File: config.mk
export PLATFORM = ihp-sg13g2
export DESIGN_NAME = bitmask_prev_constant_popcount_enumerator_flat
export DESIGN_NICKNAME = d
export VERILOG_FILES = /design/src/rtl/bitmask_prev_constant_popcount_enumerator_if.sv /design/src/rtl/bitmask_prev_constant_popcount_enumerator.sv /design/src/flat_wrapper.sv
export SDC_FILE = /design/constraint.sdc
export NUM_CORES = 1
export LEC_CHECK = 0
export BUFFER_PORTS_ARGS = -buffer_cell sg13g2_buf_4
export CAP_MARGIN = 20
export CORE_UTILIZATION = 40
export DETAILED_ROUTE_END_ITERATION = 7
export GPL_ROUTABILITY_DRIVEN = 0
export PLACE_DENSITY = 0.6
export SYNTH_ARGS = -nofsm -noshare
export SYNTH_HDL_FRONTEND = slang
export SYNTH_SLANG_ARGS = --single-unit
File: constraint.sdc
create_clock -name clock -period 1.37 [get_ports clock]
set_clock_uncertainty 0.2 [all_clocks]
set_input_delay 0.3425 -clock clock [delete_from_list [all_inputs] [get_ports clock]]
set_output_delay 0.3425 -clock clock [all_outputs]
set_load 0.005 [all_outputs]
File: src/rtl/bitmask_prev_constant_popcount_enumerator_if.sv
// Handshake bundle for the descending constant-popcount bitmask enumerator.
// The master side offers start words and consumes output beats.
// The slave side is the enumerator itself.
interface bitmask_prev_constant_popcount_enumerator_if #(
   parameter int WORD_WIDTH  = 8,
   parameter int INDEX_WIDTH = 16
);
   logic                   start_valid;
   logic                   start_ready;
   logic [WORD_WIDTH-1:0]  start_word;
   logic                   out_valid;
   logic                   out_ready;
   logic [WORD_WIDTH-1:0]  out_word;
   logic                   out_last;
   logic [INDEX_WIDTH-1:0] out_index;
   logic                   busy;

   modport master (
      output start_valid, start_word, out_ready,
      input  start_ready, out_valid, out_word, out_last, out_index, busy
   );

   modport slave (
      input  start_valid, start_word, out_ready,
      output start_ready, out_valid, out_word, out_last, out_index, busy
   );
endinterface

File: src/rtl/bitmask_prev_constant_popcount_enumerator.sv
// Descending constant-popcount bitmask enumerator.
// A start word is accepted in IDLE. That word and every smaller word with the
// same popcount are then streamed, one per accepted beat. The run ends on the
// word whose set bits are packed at the LSB end.
module bitmask_prev_constant_popcount_enumerator #(
   parameter int WORD_WIDTH  = 8,
   parameter int INDEX_WIDTH = 16
) (
   input logic clock,
   input logic clear,
   bitmask_prev_constant_popcount_enumerator_if.slave bus
);

   localparam int TZ_WIDTH = $clog2(WORD_WIDTH) + 1;

   typedef enum logic {IDLE, RUN} state_t;

   state_t                 state;
   state_t                 state_next;
   logic [WORD_WIDTH-1:0]  word_q;
   logic [INDEX_WIDTH-1:0] index_q;

   logic [WORD_WIDTH-1:0]  comp_word;
   logic [WORD_WIDTH-1:0]  lowest_one;
   logic [WORD_WIDTH-1:0]  ripple;
   logic [WORD_WIDTH-1:0]  ones;
   logic [WORD_WIDTH-1:0]  prev_word;
   logic [TZ_WIDTH-1:0]    trailing;
   logic                   word_minimal;
   logic                   beat_taken;

   // A word is the smallest of its popcount class when its ones are contiguous from bit 0.
   assign word_minimal = ((word_q & (word_q + WORD_WIDTH'(1))) == '0);
   assign beat_taken   = (state == RUN) && bus.out_ready;

   // Step one word down: complement, apply the Gosper next-mask step, complement back.
   always_comb begin
      comp_word  = ~word_q;
      trailing   = '0;
      for (int i = WORD_WIDTH - 1; i >= 0; i--) begin
         if (comp_word[i]) trailing = TZ_WIDTH'(i);
      end
      lowest_one = comp_word & (~comp_word + WORD_WIDTH'(1));
      ripple     = comp_word + lowest_one;
      ones       = ((ripple ^ comp_word) >> 2) >> trailing;
      prev_word  = ~(ripple | ones);
   end

   // State register; clear has priority over everything else.
   always_ff @(posedge clock) begin
      if (clear) state <= IDLE;
      else       state <= state_next;
   end

   // Next state: a start is taken only in IDLE, and the run ends on the last accepted beat.
   always_comb begin
      state_next = state;
      case (state)
         IDLE: if (bus.start_valid) state_next = RUN;
         RUN:  if (bus.out_ready && word_minimal) state_next = IDLE;
         default: state_next = IDLE;
      endcase
   end

   // Word and index registers: load on start, step down on each non-final accepted beat.
   always_ff @(posedge clock) begin
      if (clear) begin
         word_q  <= '0;
         index_q <= '0;
      end else if (state == IDLE) begin
         if (bus.start_valid) begin
            word_q  <= bus.start_word;
            index_q <= '0;
         end
      end else if (beat_taken && !word_minimal) begin
         word_q  <= prev_word;
         index_q <= index_q + INDEX_WIDTH'(1);
      end
   end

   // Outputs follow the state; out_last is only asserted while a beat is being offered.
   always_comb begin
      bus.start_ready = (state == IDLE);
      bus.out_valid   = (state == RUN);
      bus.busy        = (state == RUN);
      bus.out_last    = (state == RUN) && word_minimal;
      bus.out_word    = word_q;
      bus.out_index   = index_q;
   end

endmodule

File: src/flat_wrapper.sv
// flat-port wrapper written by rule: the top's interface ports become plain ports
module bitmask_prev_constant_popcount_enumerator_flat 
#(
   parameter int WORD_WIDTH  = 8,
   parameter int INDEX_WIDTH = 16
)
  (clock, clear, bus_start_valid, bus_start_word, bus_out_ready, bus_start_ready, bus_out_valid, bus_out_word, bus_out_last, bus_out_index, bus_busy);
  bitmask_prev_constant_popcount_enumerator_if #(.WORD_WIDTH(WORD_WIDTH), .INDEX_WIDTH(INDEX_WIDTH)) bus_i ();
  input logic clock;
  input logic clear;
  input wire logic [$bits(bus_i.start_valid)-1:0] bus_start_valid;
  input wire logic [$bits(bus_i.start_word)-1:0] bus_start_word;
  input wire logic [$bits(bus_i.out_ready)-1:0] bus_out_ready;
  output wire logic [$bits(bus_i.start_ready)-1:0] bus_start_ready;
  output wire logic [$bits(bus_i.out_valid)-1:0] bus_out_valid;
  output wire logic [$bits(bus_i.out_word)-1:0] bus_out_word;
  output wire logic [$bits(bus_i.out_last)-1:0] bus_out_last;
  output wire logic [$bits(bus_i.out_index)-1:0] bus_out_index;
  output wire logic [$bits(bus_i.busy)-1:0] bus_busy;
  assign bus_i.start_valid = bus_start_valid;
  assign bus_i.start_word = bus_start_word;
  assign bus_i.out_ready = bus_out_ready;
  assign bus_start_ready = bus_i.start_ready;
  assign bus_out_valid = bus_i.out_valid;
  assign bus_out_word = bus_i.out_word;
  assign bus_out_last = bus_i.out_last;
  assign bus_out_index = bus_i.out_index;
  assign bus_busy = bus_i.busy;
  bitmask_prev_constant_popcount_enumerator #(.WORD_WIDTH(WORD_WIDTH), .INDEX_WIDTH(INDEX_WIDTH)) u_core (.clock(clock), .clear(clear), .bus(bus_i));
endmodule
**Word-level counts from Yosys, hierarchy flattened**

Index checks and enable logic that the tools add are counted.

- Bits in writable memories: 0
- Word-level logic and storage cells: 42
- Memory bits (read-only): 0
- Bits in latches: 0
- Memories kept: 0
- Input port bits: 12
- Flip-flop bits (word level): 25

- Bitwise operators: 8
- Multiplexer cells: 17
- Eq/ne operators: 1
- Shifts and indexed selects: 1
- Reduce and logical (&&, ||, !) cells: 8
- Divide/modulo/power cells: 0
- $mul: 0
- Order comparisons: 0
- $add $sub $neg: 4

Operators by type and width:

| cell | number |
|---|---|
| 2-to-1 mux 16 bit | 3 |
| 2-to-1 mux 4 bit | 7 |
| 2-to-1 mux 8 bit | 3 |
| NOT 8 bit | 3 |
| adder 16 x 1 -> 16 bit (second input constant) | 1 |
| adder 8 x 1 -> 8 bit (second input constant) | 2 |
| bitwise AND 8 bit | 2 |
| adder 8 bit | 1 |
| zero test 8 bit | 1 |
| OR 8 bit | 1 |
| right shift 6 x 4 -> 8 bit | 1 |
| XOR 8 bit | 1 |
| logical AND 1 bit | 4 |
| 2-to-1 mux 3 bit | 1 |
| 2-to-1 mux 1 bit | 2 |
| != test 2 bit (second input constant) | 1 |
| one-hot mux 1 bit (2 select lines) | 1 |
| AND reduction 2 bit | 1 |
| nonzero test 2 bit | 1 |
| zero test 1 bit | 1 |
| NOT 1 bit | 1 |

**Logic depth before layout (Yosys ltp)**

Gate-level depths: netlist of the first run.

- Depth after elaboration: 14
- Depth in mapped cells: 9

**Least setup slack after synthesis of the first run**

No wires, ideal clock.

- Path kind: input to register
- Start: input port bus_out_ready
- End: register u_core.index_q[15], in the netlist u_core.bus.out_index[15]
- Path buffers: 2
- Setup slack: -0.111 ns
- Cell stages on the path: 8
- Data required time: 1.046 ns
- Data arrival time: 1.157 ns
- Cells stage by stage: nand2_1 -> a22oi_1 -> a221oi_1 -> buf_4 -> buf_8 -> nor4_1 -> xnor2_1 -> nor2_1

- Cells in the longest elaborated chain, start to end: 4

RTL lines:

| element | line | RTL |
|---|---|---|
| from (decl) | flat_wrapper.sv:13 | `input wire logic [$bits(bus_i.out_ready)-1:0] bus_out_ready;` |
| logical AND 1 bit | bitmask_prev_constant_popcount_enumerator.sv:34 | `assign beat_taken = (state == RUN) && bus.out_ready;` |
| logical AND 1 bit | bitmask_prev_constant_popcount_enumerator.sv:75 | `end else if (beat_taken && !word_minimal) begin` |
| != test 2 bit (no line) | n/a |  |
| AND reduction 2 bit (no line) | n/a |  |
| to (signal assigned) | bitmask_prev_constant_popcount_enumerator.sv:77 | `index_q <= index_q + INDEX_WIDTH'(1);` |
| to (decl) | bitmask_prev_constant_popcount_enumerator.sv:21 | `logic [INDEX_WIDTH-1:0] index_q;` |

Every way passes these cells.
A chain may end at the register's enable or synchronous reset.

**Worst setup path in the final report of the first run**

- Start: register u_core.word_q[3], in the netlist u_core.bus.out_word[3]
- End: output port bus_out_last

- Cells in the longest elaborated chain, start to end: 4

RTL lines:

| element | line | RTL |
|---|---|---|
| from (decl) | bitmask_prev_constant_popcount_enumerator.sv:20 | `logic [WORD_WIDTH-1:0] word_q;` |
| from (signal assigned) | bitmask_prev_constant_popcount_enumerator.sv:72 | `word_q <= bus.start_word;` |
| from (signal assigned) | bitmask_prev_constant_popcount_enumerator.sv:76 | `word_q <= prev_word;` |
| adder 8 x 1 -> 8 bit | bitmask_prev_constant_popcount_enumerator.sv:33 | `assign word_minimal = ((word_q & (word_q + WORD_WIDTH'(1))) == '0);` |
| bitwise AND 8 bit * | bitmask_prev_constant_popcount_enumerator.sv:33 |  |
| zero test 8 bit * | bitmask_prev_constant_popcount_enumerator.sv:33 |  |
| logical AND 1 bit * | bitmask_prev_constant_popcount_enumerator.sv:86 | `bus.out_last = (state == RUN) && word_minimal;` |
| to (decl) | flat_wrapper.sv:17 | `output wire logic [$bits(bus_i.out_last)-1:0] bus_out_last;` |

Every way passes the cells marked *; elsewhere a longest branch is shown, timed or not.

==> results of run 1 <==
cell type report:
| class | count | area (sq um) |
|---|---|---|
| multi-input cells | 186 | 2065 |
| tie cells | 25 | 181.4 |
| flip-flops and latches | 25 | 1234 |
| clock buffers | 5 | 72.58 |
| clock inverters | 3 | 16.33 |
| repair buffers | 142 | 1484 |
| inverters | 14 | 76.20 |
| fillers | 495 | 3231 |
metrics by stage:
step	area, sq um	setup TNS [ns]	power, W
2_1_floorplan	3638	-1.337	0.001353
3_3_place_gp	4739	-4.689	0.001578
3_5_place_dp	4739	-4.923	0.001581
4_1_cts	5080	-6.784	0.001974
5_1_grt	5129	-9.841	0.002084
6_report	5129	-6.954	0.001978
metal layers:
layer,routed length (um),part of all wire,global-route usage
Metal2,4510,0.53,0.1814
Metal3,3816,0.45,0.1202
Metal4,205,0.024,0
Metal5,22,0.0026,0
kinds of logic (layout without fill, tap and decap cells):
group | Yosys count | after routing
and+or+nand+nor | 106 | 106
DFF | 25 | 25
muxes | 7 | 7
xor gates and xnor gates | 16 | 16
other | 1 | 25
AOI/OAI and AO/OA | 57 | 57
buffers and inverters | 31 | 164
state kept, by name, indices dropped and copies added (netlist names):
register,cells
u_core.bus.busy,1
u_core.bus.out_index,16
u_core.bus.out_word,8
power by group through the flow:
stage | clock (W) | combinational, W | sequential, W
final | 0.000317 | 0.000619 | 0.00104
after global routing | 0.000366 | 0.000674 | 0.00104
after CTS | 0.000332 | 0.000599 | 0.00104
after detailed placement | 0 | 0.000524 | 0.00106
after global placement | 0 | 0.000522 | 0.00106
after floorplan | 0 | 0.000298 | 0.00106
synth_stat cells, types with 2 or more instances:
cell / instances / share of area
a21o_1: 3 / 0.011
or2_1: 8 / 0.021
nor3_1: 12 / 0.032
nand2b_1: 6 / 0.016
nand4_1: 6 / 0.019
nor2_1: 28 / 0.059
buf_8: 3 / 0.021
and2_1: 3 / 0.0080
or4_1: 2 / 0.0085
dfrbpq_1: 25 / 0.36
buf_2: 6 / 0.016
inv_1: 14 / 0.022
buf_1: 5 / 0.011
nor2b_1: 2 / 0.0053
nand3_1: 5 / 0.013
a22oi_1: 8 / 0.025
nor4_1: 7 / 0.022
a221oi_1: 9 / 0.038
nand2_1: 18 / 0.038
mux2_1: 7 / 0.037
a21oi_1: 19 / 0.050
buf_4: 3 / 0.013
or3_1: 5 / 0.019
o21ai_1: 18 / 0.048
xnor2_1: 15 / 0.064
worst register-to-register path, delay by kind of cell, from the launching register on:
family	cells	stage delay, ns
buffers and inverters	4	0.49
AND/OR/NAND/NOR	3	0.31
AO/OA/AOI/OAI	2	0.26
flip-flops	1	0.21
XOR/XNOR	1	0.09
what timing repair did:
action / in CTS / in global routing
pin swaps: 31 / 9
gates resized for setup: 30 / 9
endpoints found under the setup margin: 26 / 26
setup buffers: 64 / 9
hold endpoints to repair: 0 / 0
how the worst min path moves through the flow:
stage                                               start                                     to  slack, ns
floorplan           u_core.bus.out_index[15]$_SDFFE_PP0P_  u_core.bus.out_index[15]$_SDFFE_PP0P_       0.11
global placement    u_core.bus.out_index[15]$_SDFFE_PP0P_  u_core.bus.out_index[15]$_SDFFE_PP0P_       0.11
detailed placement  u_core.bus.out_index[15]$_SDFFE_PP0P_  u_core.bus.out_index[15]$_SDFFE_PP0P_       0.12
CTS                                                 clear    u_core.bus.out_word[5]$_SDFFE_PP0P_       0.09
global route                                        clear    u_core.bus.out_word[5]$_SDFFE_PP0P_       0.08
finish                                              clear    u_core.bus.out_word[5]$_SDFFE_PP0P_        0.1
==> key figures, run 1 <==
Setup path
  – Bufs and invs on worst path: 3
  – CP max-delay cell: dfrbpq_2
  – Reg2Reg Launch Point: u_core.bus.out_word[3]$_SDFFE_PP0P_
  – Crit-path max FO: 4
  – CP Launch Type: register
  – Critical path required time: 0.83 ns
  – R2R Path End: u_core.bus.out_index[5]$_SDFFE_PP0P_
  – Most frequent CP cell: buf_2
  – CP endpoint: bus_out_last
  – Cell-by-cell trace of the critical path: buf_2, nand2b_2, nand4_1, buf_2, a221oi_1, buf_4
  – Kind of critical path: reg2out
  – CP Launch Point: u_core.bus.out_word[3]$_SDFFE_PP0P_
  – CP max stage delay: approximately 0.22 ns
  – Worst EP arrival: 1.22 ns
  – Reg2Reg Depth: 10
  – FF-to-FF setup slack: -0.33 ns
  – Crit. path cell count: 6
  – Delay-heaviest family, CP: buffers and inverters
  – Kind of end point of the critical path: primary output

Final layout
  – Final #Nets: around 400
  – Finished Core Util: 0.6135
  – Share of cells above drive strength 1: 0.2475
  – Area growth, synth to finish: 50.05%
  – Commonest non-fill, non-tap cell in the layout: buf_1
  – Non-Filler Instances: 400
  – Ant diodes: 0
  – Most frequent cells in the layout: buf_1, buf_4, nor2_1, tiehi, dfrbpq_1

GRT
  – Global route total overflow: 0
  – Vias in the first global route: ~2200
  – Initial antenna violation count: 0
  – First-pass GRT wire length: about 14000 um
  – GRT Total Usage: 0.07366
  – Pin count of the biggest net entering global routing: 9

Drt
  – Routed Antenna Nets: 0
  – Vias per cell: 5.448
  – Vias: 2179
  – Drt total wl: 8555 um
  – DRT iter0 DRCs: 145
  – Residual DRC: 0
  – WL per Instance: 21.39 um
  – DRT Pass-1 Iters: 4

Pwr
  – Power Density: 385.6 mW/mm^2
  – Max VDD drop: 2795 uV
  – Sequential Power Share: 0.527
  – Leak: 225.2 nW
  – P_sw: approximately 0.00049 W
  – Logic pwr share: 0.313
  – Internal power: 0.001487 W
  – Sw Ratio: 0.2482
  – Clock power share: 0.160

STA
  – Final setup vio count: 26
  – Endpoints failing hold: 0
  – Hold Slack: 0.09503 ns
  – Fin worst setup slack: -0.3955 ns
  – Max-fanout violation count: 0
  – Worst-Margin Slew: 0.2076 ns
  – Final Slew Violations: 0
  – Peak Freq: about 0.57 GHz
  – RSZ-0062 raised after global routing: yes
  – Fin crit share: 1.289
  – Max-slew headroom: 0.9172
  – Final min period: roughly 1.8 ns

Synth
  – Ys Warns: 1
  – Ys flop type: dfrbpq_1
  – Yosys reg bits: 25
  – Post-synthesis mux area share: 0.03716
  – Post-synthesis simple-gate area fraction: 0.2792
  – Post-synth cell types: 31
  – Xor and xnor fraction of the mapped netlist area: 0.06795
  – Sequential cell area fraction in the yosys report: 0.3583
  – Avg Synthesized Cell Area: roughly 14 sq um
  – Synthesized cell area: 0.003418 sq mm
  – Complex-gate fraction of the synthesized area: 0.1730
  – Main combinational cell family by area after synthesis: simple AND/OR/NAND/NOR gates
  – Cells after synthesis: approximately 240

Floorplan
  – Die W: 127.4 um
  – Starting utilization of the core area: 0.4089
  – Ports: 40
  – Core region area: 0.008361 sq mm
  – Die footprint: around 0.016 sq mm
  – Die Ht: 127.4 um
  – # rows: 24
  – Well Taps: 0

Place
  – DP Worst Slack: -0.2584 ns
  – Post-detail-place hpwl: 6735 um
  – Placed cell count: roughly 380
  – Number of buffers added on ports: 39

Hold path
  – Worst Hold Class: in2reg
  – Worst Hold Depth: 2

Clocking
  – Maximum level of the CTS H-tree: 2
  – Post-CTS Hold Buffers: 0
  – Clock sinks: 25
  – Num CTS Buffers: 5
  – Max clock buf depth: 2
  – TritonCTS clock tree: done
  – Clock latency on the worst-skew pair: roughly 0.20 ns
  – Root Driver: buf_4
  – Reg clk slew, reported paths: roughly 0.06 ns

Job
  – Max-cap viol count: 0

Outcome
  – Outcome: complete, but fails checks
  – Failing checks: negative setup slack
No activity file was read; power rests on OpenSTA's default activity.
==> run 2, diff against run 1 <==
--- a/config.mk
+++ b/config.mk
@@ -7,10 +7,12 @@
 export LEC_CHECK = 0
 export BUFFER_PORTS_ARGS = -buffer_cell sg13g2_buf_4
 export CAP_MARGIN = 20
-export CORE_UTILIZATION = 40
+export CELL_PAD_IN_SITES_DETAIL_PLACEMENT = 2
+export CELL_PAD_IN_SITES_GLOBAL_PLACEMENT = 2
+export CORE_UTILIZATION = 32
 export DETAILED_ROUTE_END_ITERATION = 7
 export GPL_ROUTABILITY_DRIVEN = 0
-export PLACE_DENSITY = 0.6
+export PLACE_DENSITY = 0.75
 export SYNTH_ARGS = -nofsm -noshare
 export SYNTH_HDL_FRONTEND = slang
 export SYNTH_SLANG_ARGS = --single-unit
==> key figures, run 2 (synthesized netlist as in run 1, its figures left out) <==
STA
  – Fin crit share: 1.329
  – Hold Slack: around 0.11 ns
  – Peak Freq: 0.5491 GHz
  – RSZ-0062 raised after global routing: yes
  – Setup TNS: -9.597 ns
  – Max-slew headroom: 0.8825
  – Final setup vio count: 26
  – Endpoints failing hold: 0
  – Max-fanout violation count: 0
  – Fin worst setup slack: -0.4513 ns
  – Final min period: 1.821 ns
  – Final Slew Violations: 0
  – Worst-Margin Slew: 0.2946 ns

Floorplan
  – Die W: 138.4 um
  – Ports: 40
  – Die footprint: 0.01914 sq mm
  – Starting utilization of the core area: 0.3386
  – Core region area: 0.01010 sq mm
  – Die Ht: ~140 um
  – # rows: 26
  – Well Taps: 0

GRT
  – Pin count of the biggest net entering global routing: 9
  – Initial antenna violation count: 0
  – GRT Total Usage: 0.08054
  – First-pass GRT wire length: 17580 um
  – Vias in the first global route: ~2400
  – Global route total overflow: 0

Outcome
  – Outcome: complete, but fails checks
  – Failing checks: negative setup slack

Clocking
  – Max clock buf depth: 2
  – Clock latency on the worst-skew pair: 0.20 ns
  – Num CTS Buffers: 5
  – Maximum level of the CTS H-tree: 2
  – Reg clk slew, reported paths: 0.06 ns
  – Root Driver: buf_4
  – TritonCTS clock tree: done
  – Clock sinks: 25

Setup path
  – CP Launch Type: register
  – Worst EP arrival: 1.69 ns
  – Reg2Reg Depth: 11
  – Critical path required time: roughly 1.2 ns
  – Kind of critical path: reg2reg
  – Crit-path max FO: 7
  – Kind of end point of the critical path: register

Drt
  – DRT iter0 DRCs: between 150 and 200
  – Residual DRC: 0
  – DRT Pass-1 Iters: 4
  – Metal2 Wirelength: 7029 um
  – Vias: 2364
  – WL Metal3: 5022 um
  – Vias per cell: 5.895
  – Metal4 Wirelength: 181 um
  – WL per Instance: 30.51 um
  – Routed Antenna Nets: 0
  – Drt total wl: 12230 um

Pwr
  – Leak: 326.5 nW
  – Max VDD drop: 4254 uV
  – Power Density: 398.7 mW/mm^2

Final layout
  – Fill cell count: 699
  – Storage cell area: 0.001236 sq mm
  – Ant diodes: 0
  – Share of cells above drive strength 1: 0.2569
  – Area growth, synth to finish: 50.80%
  – Most frequent cells in the layout: buf_1, buf_4, tiehi, nor2_1, dfrbpq_1
  – Max FFs per register: 16
  – Non-Filler Instances: 401
  – Final #Nets: 412
  – Finished Core Util: 0.5106
  – Multi-input logic area: between 0.002 and 0.0025 sq mm
  – Commonest non-fill, non-tap cell in the layout: buf_1

Job
  – Max-cap viol count: 0

Hold path
  – Worst Hold Class: in2reg
  – Worst Hold Depth: 2

Place
  – Number of buffers added on ports: 39
  – Placed cell count: 374
  – Post-detail-place hpwl: 8391 um
==> run 2: cell types whose count changed in the layout (fill, tap and decap cells not counted), sizes merged <==
cell / before / now
buf: 147 / 148
==> run 2: stage by stage <==
| stage | total power (W) | area (sq um) | worst slack [ns] |
|---|---|---|---|
| after CTS | 0.001976 | 5033 | -0.3897 |
| final | 0.002055 | 5155 | -0.4513 |
| after global placement | 0.001573 | 4661 | -0.2705 |
| after detailed placement | 0.001592 | 4661 | -0.3650 |
| after global routing | 0.002151 | 5155 | -0.5459 |
| after floorplan | 0.001353 | 3638 | -0.09005 |
==> run 2: final timing paths <==
| kind | start | end | slack [ns] |
|---|---|---|---|
| setup / recovery | u_core.bus.out_word[4]$_SDFFE_PP0P_ | u_core.bus.out_word[3]$_SDFFE_PP0P_ | -0.45 |
| setup reg to reg | u_core.bus.out_word[4]$_SDFFE_PP0P_ | u_core.bus.out_word[3]$_SDFFE_PP0P_ | -0.45 |
| hold reg to reg | u_core.bus.out_index[7]$_SDFFE_PP0P_ | u_core.bus.out_index[7]$_SDFFE_PP0P_ | 0.14 |
| hold / removal | clear | u_core.bus.out_index[0]$_SDFFE_PP0P_ | 0.11 |
==> run 2: where the power goes <==
group | internal [W] | switching [W]
Clock | 0.000142 | 0.000178
Sequential | 0.00102 | 0.0000198
Combinational | 0.000329 | 0.000365
==> run 2: what timing repair did <==
| action | CTS | global route |
|---|---|---|
| hold buffers | 0 | 0 |
| gates resized for setup | 29 | 16 |
| setup buffers | 33 | 14 |
| gates cloned | 0 | 0 |
| endpoints found under the setup margin | 26 | 28 |
| pin swaps | 29 | 22 |
==> run 2: final cells by class <==
class                      instances  area share
multi-input combinational        186      0.4006
timing repair buffer             143      0.2925
sequential                        25      0.2397
tie                               25     0.03520
inverter                          14     0.01478
clock buffer                       5     0.01408
clock inverter                     3    0.003168
==> run 2: routing by layer <==
metal	vias up	global-route usage	part of all wire
Metal1	1169	-	-
Metal2	1161	0.2139	0.57
Metal3	34	0.1201	0.41
Metal4	0	0	0.015
Metal5	-	0	0
==> run 2: worst max-delay path, stage by stage (launching register included) <==
cell,delay (ns)
dfrbpq_2,0.22
buf_2,0.11
nor4_2,0.15
buf_2,0.13
a22oi_1,0.09
a221oi_1,0.20
buf_2,0.15
buf_2,0.09
buf_8,0.08
a22oi_1,0.06
or2_1,0.14
o21ai_1,0.05
==> run 3, diff against run 2 <==
--- a/config.mk
+++ b/config.mk
@@ -9,10 +9,10 @@
 export CAP_MARGIN = 20
 export CELL_PAD_IN_SITES_DETAIL_PLACEMENT = 2
 export CELL_PAD_IN_SITES_GLOBAL_PLACEMENT = 2
-export CORE_UTILIZATION = 32
+export CORE_UTILIZATION = 30
 export DETAILED_ROUTE_END_ITERATION = 7
 export GPL_ROUTABILITY_DRIVEN = 0
-export PLACE_DENSITY = 0.75
+export PLACE_DENSITY = 0.7
 export SYNTH_ARGS = -nofsm -noshare
 export SYNTH_HDL_FRONTEND = slang
 export SYNTH_SLANG_ARGS = --single-unit
==> constraint.sdc (replaced) <==
create_clock -name clock -period 1.37 [get_ports clock]
set_clock_uncertainty 0.2 [all_clocks]
set_input_delay 0.137 -clock clock [delete_from_list [all_inputs] [get_ports clock]]
set_output_delay 0.137 -clock clock [all_outputs]
set_load 0.005 [all_outputs]
==> key figures, run 3 (synthesized netlist as in run 1, its figures left out) <==
Place
  – Number of buffers added on ports: 39
  – Post-detail-place hpwl: around 8400 um
  – Placed cell areas: 0.004719 sq mm

Final layout
  – Finished Core Util: 0.5138
  – Final #Nets: 434
  – Area growth, synth to finish: 62.74%
  – Final instance area: 0.005563 sq mm
  – Share of cells above drive strength 1: 0.2600
  – Ant diodes: 0
  – Most frequent cells in the layout: buf_1, buf_4, tiehi, nor2_1, dfrbpq_1
  – Commonest non-fill, non-tap cell in the layout: buf_1
  – Max FFs per register: 16

Drt
  – DRT Pass-1 Iters: 4
  – DRT iter0 DRCs: 171
  – Vias: roughly 2400
  – WL per Instance: roughly 30 um
  – Vias per cell: 5.730
  – Drt total wl: 12730 um
  – Routed Antenna Nets: 0
  – Residual DRC: 0

Clocking
  – TritonCTS clock tree: done
  – Max clock buf depth: 2
  – Root Driver: buf_4
  – Reg clk slew, reported paths: ~0.070 ns
  – Clock sinks: 25
  – Clock latency on the worst-skew pair: 0.22 ns
  – Num CTS Buffers: 5
  – Maximum level of the CTS H-tree: 2

Floorplan
  – Ports: 40
  – Die footprint: 0.02009 sq mm
  – Well Taps: 0
  – Die Ht: roughly 140 um
  – Core region area: 0.01083 sq mm
  – Starting utilization of the core area: 0.3157
  – Die W: approximately 140 um
  – # rows: 27

Hold path
  – Hold Path Origin: bus_start_word[1]
  – Worst Hold Class: in2reg

STA
  – Max-slew headroom: 0.9084
  – Endpoints failing hold: 0
  – Final Slew Violations: 0
  – Peak Freq: between 0.5 and 0.6 GHz
  – Worst-Margin Slew: between 0.2 and 0.25 ns
  – Final min period: 1.794 ns
  – RSZ-0062 raised after global routing: yes
  – Fin worst setup slack: -0.4239 ns
  – Fin crit share: 1.309
  – Max-fanout violation count: 0
  – Final setup vio count: 26

Setup path
  – CP Launch Type: register
  – Critical path required time: 1.22 ns
  – Crit-path max FO: 6
  – Kind of end point of the critical path: register
  – Worst EP arrival: 1.64 ns
  – Reg2Reg Launch Point: u_core.bus.out_word[3]$_SDFFE_PP0P_
  – CP Launch Point: u_core.bus.out_word[3]$_SDFFE_PP0P_
  – Kind of critical path: reg2reg

Outcome
  – Outcome: complete, but fails checks
  – Failing checks: negative setup slack

Pwr
  – Sequential Power Share: 0.478
  – Internal power: 0.001589 W
  – Leak: about 360 nW
  – Clock power share: 0.158
  – Max VDD drop: between 5000 and 6000 uV
  – P_sw: 0.0006030 W
  – Power Density: 394.0 mW/mm^2
  – Logic pwr share: 0.364
  – Sw Ratio: 0.2751

GRT
  – Initial antenna violation count: 0
  – Global route total overflow: 0
  – First-pass GRT wire length: ~18000 um
  – Vias in the first global route: 2603
  – GRT Total Usage: 0.07901
  – Pin count of the biggest net entering global routing: 9

Job
  – Max-cap viol count: 0
==> run 3: cell types whose count changed in the layout (fill, tap and decap cells not counted), sizes merged <==
cell         change
dlygate4sd3      +7
buf             +15
==> run 3: path summary, 6_finish.rpt <==
check	end	slack (ns)	depth (start not counted)
max	u_core.bus.out_word[6]$_SDFFE_PP0P_	-0.42	9
min	u_core.bus.out_word[1]$_SDFFE_PP0P_	0.03	4
max reg2reg	u_core.bus.out_word[6]$_SDFFE_PP0P_	-0.42	9
min reg2reg	u_core.bus.out_index[15]$_SDFFE_PP0P_	0.14	2
==> run 3: per-stage QoR <==
stage          cells  setup TNS, ns  hold slack (ns)  total power (W)  setup WS [ns]
2_1_floorplan    267         -1.337          0.01871         0.001353       -0.09006
6_report         423         -9.207          0.02679         0.002192        -0.4239
3_5_place_dp     380         -5.945           0.1075         0.001591        -0.2957
4_1_cts          414         -4.647          0.01654         0.002007        -0.2513
3_3_place_gp     380         -4.691           0.1070         0.001576        -0.2431
5_1_grt          423         -12.05          0.03208         0.002290        -0.5532
==> run 3: repair_timing <==
item / CTS / global route
endpoints found under the hold margin: 5 / 0
setup endpoints to repair: 26 / 26
resized for setup: 32 / 25
hold buffers: 7 / 0
pin swaps: 28 / 29
setup buffers: 20 / 15
==> run 3: worst max-delay path, stage by stage, from the launching register on <==
cell and delay [ns]:
dfrbpq_2 0.26, buf_1 0.12, and4_1 0.21, nand2_1 0.12, a221oi_1 0.17, buf_2 0.14, buf_8 0.10, buf_16 0.07
a221oi_1 0.03, a221oi_1 0.19
==> run 3: cell type report <==
type / count / area (sq um)
Fill cell: 713 / 5264
Multi-Input combinational cell: 186 / 2105
Timing Repair Buffer: 165 / 1876
Sequential cell: 25 / 1236
Tie cell: 25 / 181.4
Inverter: 14 / 76.20
Clock buffer: 5 / 72.58
Clock inverter: 3 / 16.33
==> run 3: power by group through the flow <==
stage | logic [W] | registers (W) | clock network [W]
4_1_cts | 0.000622 | 0.00105 | 0.000339
3_3_place_gp | 0.000513 | 0.00106 | 0
6_report | 0.000797 | 0.00105 | 0.000347
3_5_place_dp | 0.000528 | 0.00106 | 0
2_1_floorplan | 0.000297 | 0.00106 | 0
5_1_grt | 0.000858 | 0.00105 | 0.000383
==> run 3: metal layers <==
layer,part of all wire,vias to the layer above,track usage,routed length (um)
Metal1,-,1210,-,-
Metal2,0.55,1147,0.1961,6968
Metal3,0.42,65,0.1275,5383
Metal4,0.030,2,0,379
Metal5,0.000079,-,0,1
